**src/rtl/csa_seq_adder.sv**
```systemverilog
// rtl/csa_seq_adder.sv - sequential W-bit adder reusing one 16-bit carry-select slice
// One slice per ADD cycle; result registers update only on entry to DONE.

module csa (
  input  logic [15:0] a,
  input  logic [15:0] b,
  input  logic        carry_in,
  output logic [15:0] sum,
  output logic        carry_out
);
  logic [8:0] lo;
  logic [8:0] hi0;
  logic [8:0] hi1;

  // Upper byte is precomputed for both incoming carries and selected by the low carry.
  assign lo  = {1'b0, a[7:0]} + {1'b0, b[7:0]} + {8'b0, carry_in};
  assign hi0 = {1'b0, a[15:8]} + {1'b0, b[15:8]};
  assign hi1 = {1'b0, a[15:8]} + {1'b0, b[15:8]} + 9'd1;

  assign sum[7:0]             = lo[7:0];
  assign {carry_out, sum[15:8]} = lo[8] ? hi1 : hi0;
endmodule

module csa_seq_adder #(
  parameter int NUM_WORDS = 4
) (
  input  logic                      clk,
  input  logic                      rst,
  input  logic                      start,
  input  logic [16*NUM_WORDS-1:0]   a,
  input  logic [16*NUM_WORDS-1:0]   b,
  input  logic                      carry_in,
  output logic                      ready,
  output logic                      busy,
  output logic                      done,
  output logic [16*NUM_WORDS-1:0]   sum,
  output logic                      carry_out,
  output logic                      overflow
);
  localparam int IW = (NUM_WORDS > 1) ? $clog2(NUM_WORDS) : 1;
  localparam logic [IW-1:0] LAST = IW'(NUM_WORDS - 1);

  typedef enum logic [1:0] {IDLE, ADD, DONE} state_t;

  state_t                          state_q, state_d;
  logic [IW-1:0]                   idx_q, idx_d;
  logic                            carry_q, carry_d;
  logic [NUM_WORDS-1:0][15:0]      a_q, a_d, b_q, b_d, acc_q, acc_d, sum_q, sum_d;
  logic                            cout_q, cout_d, ovf_q, ovf_d;
  logic [15:0]                     slice_sum;
  logic                            slice_cout;

  csa u_csa (
    .a         (a_q[idx_q]),
    .b         (b_q[idx_q]),
    .carry_in  (carry_q),
    .sum       (slice_sum),
    .carry_out (slice_cout)
  );

  always_comb begin
    state_d = state_q;
    idx_d   = idx_q;
    carry_d = carry_q;
    a_d     = a_q;
    b_d     = b_q;
    acc_d   = acc_q;
    sum_d   = sum_q;
    cout_d  = cout_q;
    ovf_d   = ovf_q;
    case (state_q)
      IDLE: begin
        if (start) begin
          a_d     = a;
          b_d     = b;
          carry_d = carry_in;
          idx_d   = '0;
          state_d = ADD;
        end
      end
      ADD: begin
        acc_d[idx_q] = slice_sum;
        carry_d      = slice_cout;
        idx_d        = idx_q + 1'b1;
        if (idx_q == LAST) begin
          state_d = DONE;
          sum_d   = acc_d;
          cout_d  = slice_cout;
          ovf_d   = (a_q[NUM_WORDS-1][15] == b_q[NUM_WORDS-1][15]) &&
                    (acc_d[NUM_WORDS-1][15] != a_q[NUM_WORDS-1][15]);
        end
      end
      DONE:    state_d = IDLE;
      default: state_d = IDLE;
    endcase
  end

  always_ff @(posedge clk) begin
    if (rst) begin
      state_q <= IDLE;
      idx_q   <= '0;
      carry_q <= 1'b0;
      a_q     <= '0;
      b_q     <= '0;
      acc_q   <= '0;
      sum_q   <= '0;
      cout_q  <= 1'b0;
      ovf_q   <= 1'b0;
    end else begin
      state_q <= state_d;
      idx_q   <= idx_d;
      carry_q <= carry_d;
      a_q     <= a_d;
      b_q     <= b_d;
      acc_q   <= acc_d;
      sum_q   <= sum_d;
      cout_q  <= cout_d;
      ovf_q   <= ovf_d;
    end
  end

  assign ready     = (state_q == IDLE);
  assign busy      = (state_q == ADD) || (state_q == DONE);
  assign done      = (state_q == DONE);
  assign sum       = sum_q;
  assign carry_out = cout_q;
  assign overflow  = ovf_q;
endmodule

```
**config.mk**
```make
export PLATFORM = ihp-sg13g2
export DESIGN_NAME = csa_seq_adder
export DESIGN_NICKNAME = d
export VERILOG_FILES = /design/src/rtl/csa_seq_adder.sv
export SDC_FILE = /design/constraint.sdc
export NUM_CORES = 1
export LEC_CHECK = 0
export BUFFER_PORTS_ARGS = -buffer_cell sg13g2_buf_2
export CAP_MARGIN = 0
export CORE_ASPECT_RATIO = 0.7
export CORE_MARGIN = 17
export CORE_UTILIZATION = 50
export DETAILED_ROUTE_END_ITERATION = 6
export PLACE_DENSITY_LB_ADDON = 0.1
export SYNTH_ARGS = -nofsm -noshare
export SYNTH_HDL_FRONTEND = slang
export SYNTH_SLANG_ARGS = --single-unit
```
**constraint.sdc**
```tcl
create_clock -name clk -period 5 [get_ports clk]
set_input_delay 1.5 -clock clk [delete_from_list [all_inputs] [get_ports clk]]
set_output_delay 1.5 -clock clk [all_outputs]
set_load 0.02 [all_outputs]
```
==> impl_metrics.ini, run 1 <==
[outcome]
status = completed

[timing]
timing.fmax_mhz = 318
hold_slack_ns = 0.287
setup_violations = 0
fanout_violations = 0
min_period_over_period = 0.629
hold_viol = 0
period_needed_ns = 3.15
worst_pin_slew_ns = 0.484
rsz0062_at_grt = no
slew-limit-headroom = 0.807
setup_tns_ns = 0
skew_ns = 0.00944
slew_violations = 0

[power]
ir_drop_mv = 3.37
power.share.clock = 0.344
powerDensity_nw_per_um2 = 176
p_int_mw = 3.96
comb_power_share = 0.069
sw_frac_of_total = 0.167
pwr-share-seq = 0.587
power_switching_uw = 795
power.total_mw = 4.75
leakagePower_nw = 1100

[drt]
num_vias = 9620
firstDrtPassIters = 4
drt-initial-drc-count = 385
wl_metal3_mm = 23.6
wire_per_inst_um = 25.6
wl_mm = 45.9
drc = 0
wl_metal2_mm = 21.9
via_per_inst = 5.38
drtAntennaViolNets = 0
wl_metal4_um = 361

[cts]
h-tree-depth = 3
numCtsBuffers = 40
cts_buffer_depth = 3
cts_tree = built
clkLatencyLatePin_ns = 0.30
clock_sinks = 247
ctsResizeCount = 0
clockRootBuffer = buf_8
path_clk_slew_ns = 0.03
cts_hold_buf = 0
post_cts.repair.setup_buffers = 0

[logic_synthesis]
synth_ff_type = dfrbpq_1
yosysUniqueCellTypes = 32
syn_inst = 1280
yosysTopAreaCell = dfrbpq_1
syn_area_per_cell_sq_um = 17.1
ys_ff_latch = 247
synth_top_area_share = 0.554
synth_warnings = 1
synth_area_leaders = dfrbpq_1 55%, nand2_1 14%, a21oi_1 9.4%, mux4_1 5.6%, buf_1 3.0%
ys_seq_area_frac = 0.554
synthesis.area_sq_um = 21800

[global_route]
use_metal4 = 0.000575
grt_overflow = 0
antenna_found_initial = 0
use_metal3 = 0.190
grt.total_usage = 0.100
grtUsagemetal2 = 0.210
grt_pass1_wl_mm = 70.2
busiest_layer = Metal2
grt_pass1_vias = 10400
grt_max_degree = 9

[setup_path]
path_class = reg -> reg
critPathSlowestCell = buf_1
critPathArrivalTime_ns = 3.33
critical_path.top_delay_family = compound AO/OA/AOI/OAI gates
worstPathMaxFanout = 8
critPathMaxStageDelay_ns = 0.42
path_cells = buf_1 -> mux4_1 -> xnor2_1 -> nor2_1 -> a221oi_1 -> o21ai_1 -> nor3_1 -> a21o_1 -> nand4_1 -> o21ai_1 -> and2_1
cp-end-kind = register
crit_buf_inv = 1
required_ns = 5.18
cp-start-kind = register
crit_path_frequent_cell = o21ai_1

[finish]
drive_above_1_share = 0.136
fillers = 2139
multiInputGateArea_sq_um = 8680
diodes = 0
ff_latch_area_sq_um = 12100
fin_nets = 1921
utilization = 0.639
syn_to_final_growth_pct = 23.9

[flow_run]
drv_cap = 0

[place]
gp_congestion = 0.540
port_buffers = 200
hpwl_mm = 37.5

[die]
well_tap_count = 0
dieWidth_um = 284
core_area_sq_um = 42400
die_h_um = 209
initial_core_util = 0.515
std_cell_rows = 45
dieArea_sq_um = 59300
ioPinCount = 201

[hold_path]
worstHoldPathType = reg -> reg
==> Yosys cell counts, types with 4 or more instances <==
library cell,instances
buf_2,6
mux4_1,32
or2_1,8
buf_1,89
a21o_1,7
nor4_1,9
inv_1,17
xor2_1,11
nand2b_1,8
nor3_1,15
or3_1,5
and2_1,16
xnor2_1,22
nor2b_1,8
dfrbpq_1,247
a21oi_1,227
nand2_1,418
o21ai_1,45
mux2_1,4
nand3_1,14
nor2_1,49
==> path summary, 6_finish.rpt <==
path | cells after the start | start | endpoint | slack, ns
worst max-delay path | 11 | idx_q[0]$_SDFFE_PP0P_ | acc_q[26]$_SDFFE_PP0P_ | 1.85
worst max register to register | 11 | idx_q[0]$_SDFFE_PP0P_ | acc_q[26]$_SDFFE_PP0P_ | 1.85
worst min register to register | 2 | sum[55]$_SDFFE_PP0P_ | sum[55]$_SDFFE_PP0P_ | 0.29
worst min-delay path | 2 | sum[55]$_SDFFE_PP0P_ | sum[55]$_SDFFE_PP0P_ | 0.29
==> stage by stage <==
stage                     cell area [sq um]  std cells  worst slack (ns)
after floorplan                       23600       1526              2.80
after global placement                25400       1747              1.97
after detailed placement              25400       1747              1.90
after CTS                             27100       1789              1.89
after global routing                  27100       1789              1.60
final                                 27100       1789              1.85
==> logic make-up (layout without fill, tap and decap cells) <==
group	Yosys count	count (layout)	share of synthesized area
compound gates	282	282	0.119
xor+xnor	33	33	0.0219
buf+inv	121	384	0.0478
flops	247	247	0.554
mux	36	36	0.0592
other cells	1	247	0.000332
simple gates	560	560	0.198
==> state kept, by name (all words and copies together) (netlist names), 2 cells and up <==
signal   flops
a_q         64
b_q         64
sum         64
acc_q       48
idx_q        2
state_q      2
==> power groups by stage <==
stage,combinational (mW),clock [mW],sequential [mW]
2_1_floorplan,0.221,0,2.80
3_3_place_gp,0.319,0,2.81
3_5_place_dp,0.324,0,2.81
4_1_cts,0.326,1.65,2.79
5_1_grt,0.364,1.72,2.79
6_report,0.328,1.63,2.79
==> cell type report <==
cell class / count / area share
multi-input combinational: 911 / 0.321
tie: 247 / 0.0663
inverter: 17 / 0.00342
sequential: 247 / 0.447
timing repair buffer: 325 / 0.101
clock buffer: 41 / 0.0615
clock inverter: 1 / 0.000201
==> per-layer routing <==
| layer | part of all wire | vias up |
|---|---|---|
| Metal5 | 0 | - |
| Metal4 | 0.0079 | 0 |
| Metal3 | 0.52 | 73 |
| Metal2 | 0.48 | 4279 |
| Metal1 | - | 5268 |
==> worst reg2reg max path, stage by stage (launching register included) <==
cell	delay, ns
dfrbpq_1	0.39
buf_1	0.42
mux4_1	0.41
xnor2_1	0.15
nor2_1	0.07
a221oi_1	0.36
o21ai_1	0.28
nor3_1	0.24
a21o_1	0.13
nand4_1	0.30
o21ai_1	0.17
and2_1	0.11
==> cells in the final DEF, fill, tap and decap left out, types with 14 or more instances in the layout <==
cell and instances:
nand2_1 418, dfrbpq_1 247, tiehi 247, a21oi_1 227, buf_2 200, buf_1 125
nor2_1 49, o21ai_1 45, mux4_1 32, buf_16 32, xnor2_1 22, inv_1 18
and2_1 16, nor3_1 15, nand3_1 14
Power figures use the tool's default switching activity.
==> inputs of run 2 (changes only) <==
Clock period 5 ns to 2.7 ns, I/O delays scaled along.
==> impl_metrics.ini, run 2 (same netlist as run 1, synthesis figures left out) <==
[outcome]
status = completed

[finish]
stdcell_area_sq_um = 27200
fillers = 2162
finalNonFillerCells = 1800
diodes = 0
syn_to_final_growth_pct = 24.6
final_common_cell = nand2_1
layout_common_cells = 418 x nand2_1, 247 x dfrbpq_1, 247 x tiehi
fin_nets = 1932
drive_above_1_share = 0.142

[die]
dieArea_sq_um = 59300
die_h_um = 209
dieWidth_um = 284
std_cell_rows = 45
core_area_sq_um = 42400
well_tap_count = 0
initial_core_util = 0.515
ioPinCount = 201

[setup_path]
crit_buf_inv = 3
required_ns = 2.84
path_class = reg -> reg
critPathArrivalTime_ns = 2.64
reg2regPathDepth = 13
path_cells = buf_2 -> mux4_1 -> xor2_1 -> nand3_1 -> or2_1 -> o21ai_1 -> or3_1 -> nand3_1 -> o21ai_1 -> buf_2 -> buf_1 -> o21ai_1 -> a221oi_1
cp-start-kind = register
cp-end-kind = register
critPathSlowestCell = mux4_1
cp.depth = 13
crit_path_frequent_cell = o21ai_1
worstPathMaxFanout = 8
critPathMaxStageDelay_ns = 0.33
critical_path.top_delay_family = simple AND/OR/NAND/NOR gates

[power]
power_switching_mw = 1.48
sw_frac_of_total = 0.168
p_int_mw = 7.33
comb_power_share = 0.070
powerDensity_nw_per_um2 = 324
pwr-share-seq = 0.587
power.share.clock = 0.343
leakagePower_nw = 1090
ir_drop_mv = 10.6

[cts]
clkLatencyLatePin_ns = 0.29
clockRootBuffer = buf_8
h-tree-depth = 3
path_clk_slew_ns = 0.02
numCtsBuffers = 40
cts_tree = built
clock_sinks = 247
cts_buffer_depth = 3
cts_hold_buf = 0

[timing]
worst_pin_slew_ns = 0.500
hold_slack_ns = 0.286
setup_violations = 0
skew_ns = 0.00627
timing.fmax_mhz = 401
slew_violations = 0
fanout_violations = 0
hold_viol = 0
period_needed_ns = 2.49
slew-limit-headroom = 0.801
setup_ws_ns = 0.206
rsz0062_at_grt = no
setup_tns_ns = 0
min_period_over_period = 0.924

[place]
hpwl_mm = 39.2
port_buffers = 200
dp_cells = 1756
gp_congestion = 0.539
placed_cell_area_sq_um = 25500
place_ws_ns = 0.124

[drt]
drc = 0
wl_mm = 48.0
drt-initial-drc-count = 383
firstDrtPassIters = 5
wl_metal4_um = 800
via_per_inst = 5.43
num_vias = 9771
drtAntennaViolNets = 0
wl_metal3_mm = 25.0
wire_per_inst_um = 26.7
wl_metal2_mm = 22.2

[global_route]
grt_max_degree = 9
grt_pass1_wl_mm = 73.3
antenna_found_initial = 0
grt.total_usage = 0.105
grt_pass1_vias = 10600
grt_overflow = 0

[hold_path]
hold_depth = 2
worstHoldPathType = reg -> reg

[flow_run]
drv_cap = 0
## run 2: cell count changes in the layout (fill, tap and decap cells not counted)
cell | previous run | this run
buf_2 | 200 | 207
buf_4 | 0 | 4
buf_1 | 125 | 124
buf_8 | 9 | 10
## run 2: metal layers
metal | vias to the layer above | share of wire | global-route usage
Metal4 | 0 | 0.017 | 0.000935
Metal3 | 108 | 0.52 | 0.201
Metal5 | - | 0 | 0
Metal2 | 4380 | 0.46 | 0.219
Metal1 | 5283 | - | -
## run 2: final cells by class
type,count,area (sq um),area share
inverter,17,92.5,0.00340
timing repair buffer,336,2860,0.105
clock inverter,1,5.44,0.000200
clock buffer,41,1660,0.0612
multi-input combinational,911,8680,0.319
tie,247,1790,0.0659
sequential,247,12100,0.445
## run 2: worst reg2reg max path, stage by stage, from the launching register on
cell and delay (ns):
dfrbpq_1 0.19, buf_2 0.20, mux4_1 0.33, xor2_1 0.15, nand3_1 0.16, or2_1 0.14
o21ai_1 0.23, or3_1 0.20, nand3_1 0.17, o21ai_1 0.13, buf_2 0.14, buf_1 0.08
o21ai_1 0.08, a221oi_1 0.14
## run 2: final timing paths
kind / endpoint / slack (ns) / from
max: carry_q$_SDFFE_PP0P_ / 0.21 / idx_q[0]$_SDFFE_PP0P_
min: sum[53]$_SDFFE_PP0P_ / 0.29 / sum[53]$_SDFFE_PP0P_
max reg2reg: carry_q$_SDFFE_PP0P_ / 0.21 / idx_q[0]$_SDFFE_PP0P_
min reg2reg: sum[53]$_SDFFE_PP0P_ / 0.29 / sum[53]$_SDFFE_PP0P_
## run 2: timing repair
item,in CTS,in global routing
endpoints found under the hold margin,0,0
setup buffers,0,2
resized for setup,0,0
setup endpoints to repair,0,4
## run 2: through the flow
step	utilization	power, mW
global placement	0.602	5.81
floorplan	-	5.59
detailed placement	0.602	5.82
CTS	0.641	8.83
finish	0.642	8.81
global route	0.642	9.04
## run 2: power groups by stage
stage	registers [mW]	logic (mW)	clock network (mW)
6_report	5.18	0.614	3.02
5_1_grt	5.18	0.683	3.18
4_1_cts	5.18	0.609	3.05
3_5_place_dp	5.21	0.604	0
3_3_place_gp	5.22	0.592	0
2_1_floorplan	5.18	0.409	0
==> inputs of run 3 (changes only) <==
Settings changed: BUFFER_PORTS_ARGS -buffer_cell sg13g2_buf_2 to unset, DONT_BUFFER_PORTS set to 1.
==> impl_metrics.ini, run 3 (same netlist as run 1, synthesis figures left out) <==
[outcome]
status = completed

[setup_path]
critPathCapture = acc_q[25]$_SDFFE_PP0P_
cp-end-kind = register
path_class = reg -> reg
r2r_setup_slack_ns = 0.19
critPathArrivalTime_ns = 2.68
critical_path.startpoint = idx_q[0]$_SDFFE_PP0P_
reg2regPathDepth = 13
critPathSlowestCell = mux4_1
r2r_end = acc_q[25]$_SDFFE_PP0P_
required_ns = 2.87
cp-start-kind = register
critPathMaxStageDelay_ns = 0.31
crit_path_frequent_cell = a21oi_1
reg2reg_from = idx_q[0]$_SDFFE_PP0P_
worstPathMaxFanout = 8
path_cells = buf_8 -> buf_1 -> mux4_1 -> nor2_1 -> nor3_2 -> a221oi_1 -> o21ai_1 -> buf_2 -> nor3_1 -> a21oi_1 -> or3_1 -> a21oi_1 -> mux2_1

[timing]
period_needed_ns = 2.51
timing.fmax_mhz = 399
skew_ns = 0.0115
worst_pin_slew_ns = 0.485
setup_violations = 0
setup_tns_ns = 0
slew_violations = 0
hold_viol = 0
fanout_violations = 0
slew-limit-headroom = 0.807
rsz0062_at_grt = no
hold_slack_ns = 0.286
min_period_over_period = 0.929

[cts]
path_clk_slew_ns = 0.03
post_cts.repair.setup_buffers = 0
cts_buffer_depth = 3
clock_sinks = 247
h-tree-depth = 3
clkLatencyLatePin_ns = 0.30
cts_hold_buf = 0
ctsResizeCount = 0
cts_tree = built
clockRootBuffer = buf_8
numCtsBuffers = 40

[finish]
finalNonFillerCells = 1577
diodes = 0
final_common_cell = nand2_1
utilization = 0.596
syn_to_final_growth_pct = 15.6
layout_common_cells = 418 x nand2_1, 247 x dfrbpq_1, 247 x tiehi
drive_above_1_share = 0.0368
fin_nets = 1709

[drt]
wl_metal3_mm = 23.9
drc = 0
num_vias = 8916
drt-initial-drc-count = 371
wire_per_inst_um = 28.7
via_per_inst = 5.65
firstDrtPassIters = 4
wl_mm = 45.3
drtAntennaViolNets = 0
wl_metal2_mm = 21.0
wl_metal4_um = 328

[global_route]
grt_overflow = 0
grt.total_usage = 0.0992
grt_max_degree = 222
grtUsagemetal2 = 0.205
busiest_layer = Metal2
antenna_found_initial = 0
grt_pass1_vias = 9442
grt_pass1_wl_mm = 68.2
use_metal4 = 0.000719
use_metal3 = 0.191

[flow_run]
drv_cap = 0

[power]
powerDensity_nw_per_um2 = 345
p_int_mw = 7.28
power.total_mw = 8.71
pwr-share-seq = 0.594
leakagePower_nw = 1190
power.share.clock = 0.347
ir_drop_mv = 8.82
power_switching_mw = 1.43
sw_frac_of_total = 0.164
comb_power_share = 0.059

[place]
gp_congestion = 0.543
hpwl_mm = 36.3
dp_cells = 1532
port_buffers = 0

[die]
core_area_sq_um = 42400
dieArea_sq_um = 59300
ioPinCount = 201
initial_core_util = 0.515
well_tap_count = 0
die_h_um = 209
std_cell_rows = 45
dieWidth_um = 284

[hold_path]
worstHoldPathType = reg -> reg
[run 3: cell count changes in the layout (fill, tap and decap cells not counted), sizes merged]
cell  before  now
buf      377  154
[run 3: power groups by stage]
stage	clock, mW	combinational, mW	sequential (mW)
global placement	0	0.498	5.21
finish	3.02	0.513	5.17
detailed placement	0	0.508	5.21
CTS	3.05	0.511	5.17
global route	3.18	0.576	5.18
floorplan	0	0.409	5.18
[run 3: routing by layer]
metal	up-vias	part of all wire
Metal1	4844	-
Metal2	4002	0.46
Metal3	70	0.53
Metal4	0	0.0072
Metal5	-	0
[run 3: layout make-up]
class	count	area, sq um
Multi-Input combinational cell	911	8680
Fill cell	2238	17100
Inverter	17	92.5
Sequential cell	247	12100
Tie cell	247	1790
Timing Repair Buffer	113	900
Clock inverter	1	5.44
Clock buffer	41	1660
[run 3: worst min-delay path by stage]
stage,from,to,slack [ns],cells after the start
final,acc_q[28]$_SDFFE_PP0P_,acc_q[28]$_SDFFE_PP0P_,0.29,2
after global routing,acc_q[28]$_SDFFE_PP0P_,acc_q[28]$_SDFFE_PP0P_,0.31,2
after CTS,acc_q[28]$_SDFFE_PP0P_,acc_q[28]$_SDFFE_PP0P_,0.29,2
after detailed placement,acc_q[28]$_SDFFE_PP0P_,acc_q[28]$_SDFFE_PP0P_,0.28,2
after global placement,acc_q[28]$_SDFFE_PP0P_,acc_q[28]$_SDFFE_PP0P_,0.28,2
after floorplan,acc_q[44]$_SDFFE_PP0P_,acc_q[44]$_SDFFE_PP0P_,0.27,2
[run 3: per-stage QoR]
stage,area [sq um],worst slack [ns]
after floorplan,23600,0.606
after global placement,23500,0.279
after detailed placement,23500,0.198
after CTS,25200,0.163
after global routing,25200,0.0146
final,25200,0.192
[run 3: critical path, delay by kind of cell (launching register included)]
kind	cells	cell delay (ns)
DFF	1	0.26
buffers and inverters	3	0.38
muxes	2	0.45
and+or+nand+nor	4	0.56
AOI/OAI and AO/OA	4	0.72
